## src/rtl/window_linebuffer_if.sv

```systemverilog
// Pixel-stream input and flat-window output bundle for window_linebuffer.
// The slave side is the line buffer; the master side is the pixel producer / window consumer.
interface window_linebuffer_if #(
    parameter int unsigned KSIZE = 9,
    parameter int unsigned PW    = 7
);
    logic                      in_valid;
    logic [PW-1:0]             in_data;
    logic                      in_sof;
    logic                      win_valid;
    logic [KSIZE*KSIZE*PW-1:0] win_data;
    logic [9:0]                win_row;
    logic [9:0]                win_col;
    logic                      frame_done;

    modport master (
        output in_valid, in_data, in_sof,
        input  win_valid, win_data, win_row, win_col, frame_done
    );

    modport slave (
        input  in_valid, in_data, in_sof,
        output win_valid, win_data, win_row, win_col, frame_done
    );
endinterface

```

## src/rtl/window_linebuffer.sv

```systemverilog
// Raster-order line buffer producing every complete KSIZE x KSIZE window as a flat bus,
// one registered window per accepted pixel once the window lies fully inside the frame.
module window_linebuffer #(
    parameter int unsigned IMG_W = 28,
    parameter int unsigned IMG_H = 28,
    parameter int unsigned KSIZE = 9,
    parameter int unsigned PW    = 7
) (
    input logic                clk,
    input logic                rst,
    window_linebuffer_if.slave io_win
);
    localparam int unsigned CW      = (IMG_W > 1) ? $clog2(IMG_W) : 1;
    localparam int unsigned DW      = KSIZE * KSIZE * PW;
    localparam logic [9:0]  LastCol = 10'(IMG_W - 1);
    localparam logic [9:0]  LastRow = 10'(IMG_H - 1);
    localparam logic [9:0]  KMinus1 = 10'(KSIZE - 1);

    logic          w_acc;
    logic          w_sof;
    logic [9:0]    r_row;
    logic [9:0]    r_col;
    logic [9:0]    w_row;
    logic [9:0]    w_col;
    logic [9:0]    w_row_nxt;
    logic [9:0]    w_col_nxt;
    logic          w_last_col;
    logic          w_last_row;
    logic          w_win_ok;
    logic [CW-1:0] w_idx;

    logic [PW-1:0] r_lb      [KSIZE-1][IMG_W];
    logic [PW-1:0] w_lb_rd   [KSIZE-1];
    logic [PW-1:0] r_win     [KSIZE][KSIZE];
    logic [PW-1:0] w_win_nxt [KSIZE][KSIZE];
    logic [DW-1:0] w_win_flat;

    logic          r_win_valid;
    logic          r_frame_done;
    logic [DW-1:0] r_win_data;
    logic [9:0]    r_win_row;
    logic [9:0]    r_win_col;

    // A qualified start-of-frame overrides the running position for this pixel only.
    assign w_acc      = io_win.in_valid;
    assign w_sof      = io_win.in_valid & io_win.in_sof;
    assign w_row      = w_sof ? '0 : r_row;
    assign w_col      = w_sof ? '0 : r_col;
    assign w_idx      = w_col[CW-1:0];
    assign w_last_col = (w_col == LastCol);
    assign w_last_row = (w_row == LastRow);
    assign w_win_ok   = (w_row >= KMinus1) && (w_col >= KMinus1);

    always_comb begin
        w_row_nxt = w_row;
        w_col_nxt = w_col + 10'd1;
        if (w_last_col) begin
            w_col_nxt = '0;
            w_row_nxt = w_last_row ? '0 : w_row + 10'd1;
        end
    end

    always_ff @(posedge clk or posedge rst) begin
        if (rst) begin
            r_row <= '0;
            r_col <= '0;
        end else if (w_acc) begin
            r_row <= w_row_nxt;
            r_col <= w_col_nxt;
        end
    end

    // Buffer k at column c holds pixel(r-1-k, c); reads see the pre-write contents.
    always_comb begin
        for (int k = 0; k < int'(KSIZE) - 1; k++) begin
            w_lb_rd[k] = r_lb[k][w_idx];
        end
    end

    always_ff @(posedge clk) begin
        if (w_acc) begin
            r_lb[0][w_idx] <= io_win.in_data;
            for (int k = 1; k < int'(KSIZE) - 1; k++) begin
                r_lb[k][w_idx] <= w_lb_rd[k-1];
            end
        end
    end

    // Shift left; new right column is oldest buffered row at top, incoming pixel at bottom.
    always_comb begin
        for (int i = 0; i < int'(KSIZE); i++) begin
            for (int j = 0; j < int'(KSIZE) - 1; j++) begin
                w_win_nxt[i][j] = r_win[i][j+1];
            end
        end
        for (int i = 0; i < int'(KSIZE) - 1; i++) begin
            w_win_nxt[i][KSIZE-1] = w_lb_rd[int'(KSIZE) - 2 - i];
        end
        w_win_nxt[KSIZE-1][KSIZE-1] = io_win.in_data;
    end

    always_comb begin
        w_win_flat = '0;
        for (int i = 0; i < int'(KSIZE); i++) begin
            for (int j = 0; j < int'(KSIZE); j++) begin
                w_win_flat[PW*(int'(KSIZE)*i+j) +: PW] = w_win_nxt[i][j];
            end
        end
    end

    always_ff @(posedge clk) begin
        if (w_acc) begin
            r_win <= w_win_nxt;
        end
    end

    always_ff @(posedge clk or posedge rst) begin
        if (rst) begin
            r_win_valid  <= 1'b0;
            r_frame_done <= 1'b0;
            r_win_data   <= '0;
            r_win_row    <= '0;
            r_win_col    <= '0;
        end else begin
            r_win_valid  <= w_acc & w_win_ok;
            r_frame_done <= w_acc & w_last_row & w_last_col;
            if (w_acc && w_win_ok) begin
                r_win_data <= w_win_flat;
                r_win_row  <= w_row - KMinus1;
                r_win_col  <= w_col - KMinus1;
            end
        end
    end

    assign io_win.win_valid  = r_win_valid;
    assign io_win.frame_done = r_frame_done;
    assign io_win.win_data   = r_win_data;
    assign io_win.win_row    = r_win_row;
    assign io_win.win_col    = r_win_col;
endmodule

```

## src/flat_wrapper.sv

```systemverilog
// flat-port wrapper written by rule: the top's interface ports become plain ports
module window_linebuffer_flat 
#(
    parameter int unsigned IMG_W = 28,
    parameter int unsigned IMG_H = 28,
    parameter int unsigned KSIZE = 9,
    parameter int unsigned PW    = 7
)
  (clk, rst, io_win_in_valid, io_win_in_data, io_win_in_sof, io_win_win_valid, io_win_win_data, io_win_win_row, io_win_win_col, io_win_frame_done);
  window_linebuffer_if #(.KSIZE(KSIZE), .PW(PW)) io_win_i ();
  input logic clk;
  input logic rst;
  input wire logic [$bits(io_win_i.in_valid)-1:0] io_win_in_valid;
  input wire logic [$bits(io_win_i.in_data)-1:0] io_win_in_data;
  input wire logic [$bits(io_win_i.in_sof)-1:0] io_win_in_sof;
  output wire logic [$bits(io_win_i.win_valid)-1:0] io_win_win_valid;
  output wire logic [$bits(io_win_i.win_data)-1:0] io_win_win_data;
  output wire logic [$bits(io_win_i.win_row)-1:0] io_win_win_row;
  output wire logic [$bits(io_win_i.win_col)-1:0] io_win_win_col;
  output wire logic [$bits(io_win_i.frame_done)-1:0] io_win_frame_done;
  assign io_win_i.in_valid = io_win_in_valid;
  assign io_win_i.in_data = io_win_in_data;
  assign io_win_i.in_sof = io_win_in_sof;
  assign io_win_win_valid = io_win_i.win_valid;
  assign io_win_win_data = io_win_i.win_data;
  assign io_win_win_row = io_win_i.win_row;
  assign io_win_win_col = io_win_i.win_col;
  assign io_win_frame_done = io_win_i.frame_done;
  window_linebuffer #(.IMG_W(IMG_W), .IMG_H(IMG_H), .KSIZE(KSIZE), .PW(PW)) u_core (.clk(clk), .rst(rst), .io_win(io_win_i));
endmodule
```

## config.mk

```make
export PLATFORM = asap7
export DESIGN_NAME = window_linebuffer_flat
export DESIGN_NICKNAME = d
export VERILOG_FILES = /design/src/rtl/window_linebuffer_if.sv /design/src/rtl/window_linebuffer.sv /design/src/flat_wrapper.sv
export SDC_FILE = /design/constraint.sdc
export NUM_CORES = 2
export LEC_CHECK = 0
export ABC_CLOCK_PERIOD_IN_PS = 4690
export BUFFER_PORTS_ARGS = -buffer_cell BUFx4_ASAP7_75t_R
export CAP_MARGIN = 20
export CORE_UTILIZATION = 35
export CORNER = TC
export CTS_BUF_LIST = BUFx8_ASAP7_75t_R
export DETAILED_ROUTE_END_ITERATION = 12
export REMOVE_ABC_BUFFERS = 1
export SETUP_SLACK_MARGIN = 30.0
export SLEW_MARGIN = 30
export SYNTH_ARGS = -nofsm -noshare
export SYNTH_HDL_FRONTEND = slang
export SYNTH_SLANG_ARGS = --single-unit
```

## constraint.sdc

```tcl
# times in ps, capacitances in fF
create_clock -name clk -period 4690 [get_ports clk]
set_input_delay 469 -clock clk [delete_from_list [all_inputs] [get_ports clk]]
set_output_delay 469 -clock clk [all_outputs]
set_load 1 [all_outputs]
```

* Word-level counts from Yosys, hierarchy flattened
Memory sizes are Yosys's and may differ from the RTL's. Cells that the tools add are included.
Word-level totals: latch bits 0, memories 1, bits in writable memories 1568, bits in read-only memories 0, word-level logic and storage cells 131, register bits after elaboration 1113
Memory list:
- u_core.r_lb | depth 8, bits a word 196, read ports 8, clocked after memory_dff 0, wr ports 8, RTL line window_linebuffer.sv:32 | logic [PW-1:0] r_lb [KSIZE-1][IMG_W];
Cells by class: muxes and demuxes 33, eq/ne operators 2, reductions and logical operators 3, multiply operators 0, shift-type cells 0, bitwise operators 5, add/sub/neg operators 4, div/mod/pow operators 0, order comparisons 4
Operators by type and width (count):
- binary-select mux 7 bit (select 5 bit) | 8
- 2-to-1 mux 196 bit | 1
- 2-to-1 mux 7 bit | 17
- 2-to-1 mux 10 bit | 5
- demux 7 bit (select 5 bit) | 1
- adder 10 x 1 -> 10 bit, second input constant | 2
- == test 10 x 5 -> 1 bit, second input constant | 2
- greater-or-equal comparator 10 x 4 -> 1 bit, second input constant | 2
- subtractor 10 x 4 -> 10 bit, second input constant | 2
- greater-or-equal comparator 6 bit, second input constant | 1
- less-than comparator 6 x 1 -> 1 bit, second input constant | 1
- inverter 5 -> 6 bit | 1
- bitwise AND 1 bit | 4
- logical AND 1 bit | 3
- 2-to-1 mux 1 bit | 1

* Logic depth before layout (Yosys ltp)
word-level depth 8, mapped depth 12, mapped depth without buffers 6

* Worst setup path after synthesis
No wires, ideal clock.
kind in2reg, start point input io_win_in_sof, end point register u_core.r_row[8], path slack 3907.8 ps, stages on the path 9, data required time 4671.2 ps, arrival 763.4 ps, path through BUFx6f > BUFx3 > AO21x1 > BUFx2 > OR3x1 > OR4x1 > OR5x1 > XOR2x2 > AND2x2
Between the ends: cells in the longest elaborated chain, start to end 5
RTL lines:
- from (decl) | RTL line flat_wrapper.sv:15 | input wire logic [$bits(io_win_i.in_sof)-1:0] io_win_in_sof;
- bitwise AND 1 bit * | RTL line window_linebuffer.sv:46 | assign w_sof = io_win.in_valid & io_win.in_sof;
- 2-to-1 mux 10 bit | RTL line window_linebuffer.sv:47 | assign w_row = w_sof ? '0 : r_row;
- adder 10 x 1 -> 10 bit or == test 10 x 5 -> 1 bit (tied branches) | RTL line window_linebuffer.sv:59, window_linebuffer.sv:51
- 2-to-1 mux 10 bit | RTL line window_linebuffer.sv:59 | w_row_nxt = w_last_row ? '0 : w_row + 10'd1;
- 2-to-1 mux 10 bit * | RTL line window_linebuffer.sv:57 | if (w_last_col) begin
- to (signal assigned) | RTL line window_linebuffer.sv:68 | r_row <= w_row_nxt;
- to (decl) | RTL line window_linebuffer.sv:21 | logic [9:0] r_row;
Every way passes the cells marked *; elsewhere a longest branch is shown, timed or not. A chain may end at the register's enable or synchronous reset.

* Worst setup path in the final report
start point input io_win_in_valid, end point register u_core.r_win[446] in the netlist's numbering
Between the ends: cells in the longest elaborated chain, start to end 6
RTL lines:
- from (decl) | RTL line flat_wrapper.sv:13 | input wire logic [$bits(io_win_i.in_valid)-1:0] io_win_in_valid;
- bitwise AND 1 bit | RTL line window_linebuffer.sv:46
- 2-to-1 mux 10 bit | RTL line window_linebuffer.sv:48 | assign w_col = w_sof ? '0 : r_col;
- inverter 5 -> 6 bit (not written as such) | RTL line window_linebuffer.sv:76 | w_lb_rd[k] = r_lb[k][w_idx];
- binary-select mux 7 bit (select 5 bit) | RTL line window_linebuffer.sv:76
- 2-to-1 mux 7 bit (not written as such) (2 in series) | RTL line window_linebuffer.sv:76
- to (signal assigned) | RTL line window_linebuffer.sv:113 | r_win <= w_win_nxt;
- to (decl) | RTL line window_linebuffer.sv:34 | logic [PW-1:0] r_win [KSIZE][KSIZE];
Several ways; a longest one is shown, not always the timed one. The select of a mux whose other input is x is not followed.

==> metrics.yaml <==
synth_top_cell_area_share_pct: 35.6
synth_seq_cells: 2681
finalWirelength_um: 43000
area_growth_pct: 8.54
crit_chain: "BUFx12, BUFx24, BUFx3, AOI21x1, BUFx6f, BUFx3, BUFx3, OA211x2, OR4x1, OA211x2, OR4x2, AO22x2"
drcViolationCount: 0
ir_drop_mv: 0.524
grt_max_degree: 130
postCtsHoldBufs: 0
path_max_fanout: 86
grt.total_usage_pct: 9.67
finalWorstSetupSlack_ps: 3548
cap_viol_max_count: 0
slowest_delay_ps: 83
layout_min_cycle_time_ps: 1142
max_slew_margin_pct: 22.6
status: "finished, final reports clean"
synth_area_leaders: "DFFHQNx1 (36%), DFFASRHQNx1 (14%), AO21x1 (8.8%)"
yosysSeqAreaShare_pct: 49.3
powerDensity_nw_per_um2: 1440
finalCritPeriodShare_pct: 24.4
die-area_um2: 5130
cp-start-kind: "primary input"
setup_tns_ps: 0
required_ps: 4814
finalHoldViolCount: 0
drt_iter0_drc: 2437
ys.warnings.count: 1
io_buffers: 599
dpl.hpwl_um: 25200
core-area_um2: 4830
ys.flop_type: "DFFHQNx1"
synth_comb_area_leader: "compound AO/OA/AOI/OAI gates"
die_w_um: 71.6
crit_buf_inv: 6
arrival_ps: 1266
final_nets: 13200
io_pins: 600
m2_length_um: 16900
synth_cells: 12400
synthSimpleGateAreaFrac_pct: 19.1
clk_root_buffer_cell: "BUFx8"
synth_compound_area_share_pct: 23.3
worst_path_most_repeated_cell: "BUFx3"
firstDrtPassIters: 5
insertion_delay_ps: 138
finClkSkew_ps: 9.88
setup_violations: 0
synth_adder_area_share_pct: 0
drtAntennaViolNets: 0
clockBufferDepth: 4
stdcell_count: 14200
overflow: 0
viasPerCell: 7.87
numCtsBuffers: 320
critPathTopFamily: "buffers and inverters"
dp_cells: 13600
drive_above_1_share_pct: 27.2
fmaxAchievable_mhz: 876
end_kind: "flop"
hp-class: "flop to flop"
ctsResizeCount: 0
clk_pin_slew_worst_paths_ps: 16
post-cts-setup-buffers: 0
vias: 112000
n_antenna_cell: 0
synth-async-reset-ratio_pct: 22.7
grt_pass1_vias: 95500
p_leak_nw: 1570
rsz0062_at_grt: "false"
syn-cell-area_um2: 1700
dr_wl_m4_um: 3990
synth.most_common_cell: "DFFHQNx1"
slew_viol_final: 0
hold_slack_ps: 56.3
avgSynthCellArea_um2: 0.136
cts.sink_count: 2681
netlist-cell-type-count: 43
synth_area_leader_cell: "DFFHQNx1"
gp_congestion: 0.549
wl_m3_um: 21000
htree_levels: 5
synth_xor_xnor_area_share_pct: 0.170
core.rowCount: 257
grt_pass1_wl_um: 61100
cts_tree: "built"
initial_core_util_pct: 35.1
die_h_um: 71.6
routedWlPerCell_um: 3.03
place_ws_ps: 3471
synthTopCellsByCount: "DFFHQNx1 (2,072), AO21x1 (1,700), NOR2x1 (1,396), INVx1 (1,272), NAND2x1 (1,262)"
tightest_slew_ps: 248
critPathKind: "primary input to flop"
slowest_stage: "BUFx3"
==> sequential cells by signal (all words and copies together) (netlist names) <==
name and flops:
u_core.r_win 504, u_core.io_win.win_data 567, u_core.r_row 10, u_core.io_win.win_valid 1, u_core.r_col 10, u_core.io_win.win_row 10, u_core.r_lb 1568, u_core.io_win.win_col 10
u_core.io_win.frame_done 1
==> power breakdown <==
group | switching, mW | leakage (nW) | total, mW | internal, mW
clock network | 0.249 | 101 | 0.542 | 0.293
registers | 0.148 | 577 | 1.24 | 1.09
logic | 0.394 | 896 | 0.862 | 0.467
==> metal layers <==
layer | global-route usage (%) | up-vias
M7 | 0 | -
M6 | 0 | 0
M5 | 1.59 | 2
M4 | 2.33 | 908
M3 | 20.2 | 5800
M2 | 22.8 | 63500
M1 | - | 41500
==> cell usage in the layout, fill, tap and decap left out, types with 8 or more instances in the layout <==
master       instances
INVx3                8
AND3x1              57
OR2x2               15
AOI22x1             57
AO21x1            1694
AO21x2              64
INVx4                9
BUFx3              115
BUFx4              598
OR4x1              118
BUFx8              396
OAI21x1            110
DFFHQNx1          2072
OAI22x1             49
DFFASRHQNx1        609
OA211x2            269
XNOR2x2             10
AO31x2              14
BUFx16f             23
OR4x2               49
OA31x2              50
XOR2x2               8
AO221x1             56
TIEHIx1            609
INVx2               19
INVx1             1406
OR3x1               19
NOR2x1            1396
AND2x2             556
AOI211x1             9
BUFx6f              52
OA222x2             63
OA21x2            1177
AOI21x1             74
NAND2x1           1262
AND4x1             152
AO22x2              98
BUFx24              22
==> worst paths after layout <==
| check | startpoint | to | slack [ps] | depth (start not counted) |
|---|---|---|---|---|
| worst max-delay path | io_win_in_valid | u_core.r_win[446] | 3548 | 12 |
| worst min-delay path | u_core.io_win.win_row[9] | u_core.io_win.win_row[9] | 56 | 1 |
| worst max register to register | u_core.r_col[1] | u_core.r_win[446] | 3939 | 10 |
| worst min register to register | u_core.io_win.win_row[9] | u_core.io_win.win_row[9] | 56 | 1 |
| max in group asynchronous | rst | u_core.io_win.win_data[486] | 3840 | 6 |
| min in group asynchronous | rst | u_core.io_win.win_data[341] | 364 | 2 |
==> area by class of cell <==
cell class / count / area, µm²
fill: 22700 / 2990
sequential: 2681 / 835
multi-input combinational: 7450 / 722
timing repair buffer: 822 / 98.5
clock buffer: 396 / 69.3
inverter: 1273 / 55.9
tie: 609 / 26.6
tap: 773 / 22.5
clock inverter: 177 / 10.1
==> kinds of logic after synthesis <==
kind of cell,count (synthesis)
and+or+nand+nor,3628
other,1
DFF,2681
buffers and inverters,2317
xor gates and xnor gates,18
AOI/OAI and AO/OA,3804
==> metrics by stage <==
step / utilization [%] / total power, mW / instance area, µm²
finish: 38.1 / 2.65 / 1840
global route: 38.1 / 2.73 / 1840
CTS: 37.8 / 2.65 / 1820
detailed placement: 36.1 / 2.12 / 1740
global placement: 36.1 / 2.12 / 1740
floorplan: - / 1.95 / 1640
Note: power is estimated with default switching activity, not from simulation.
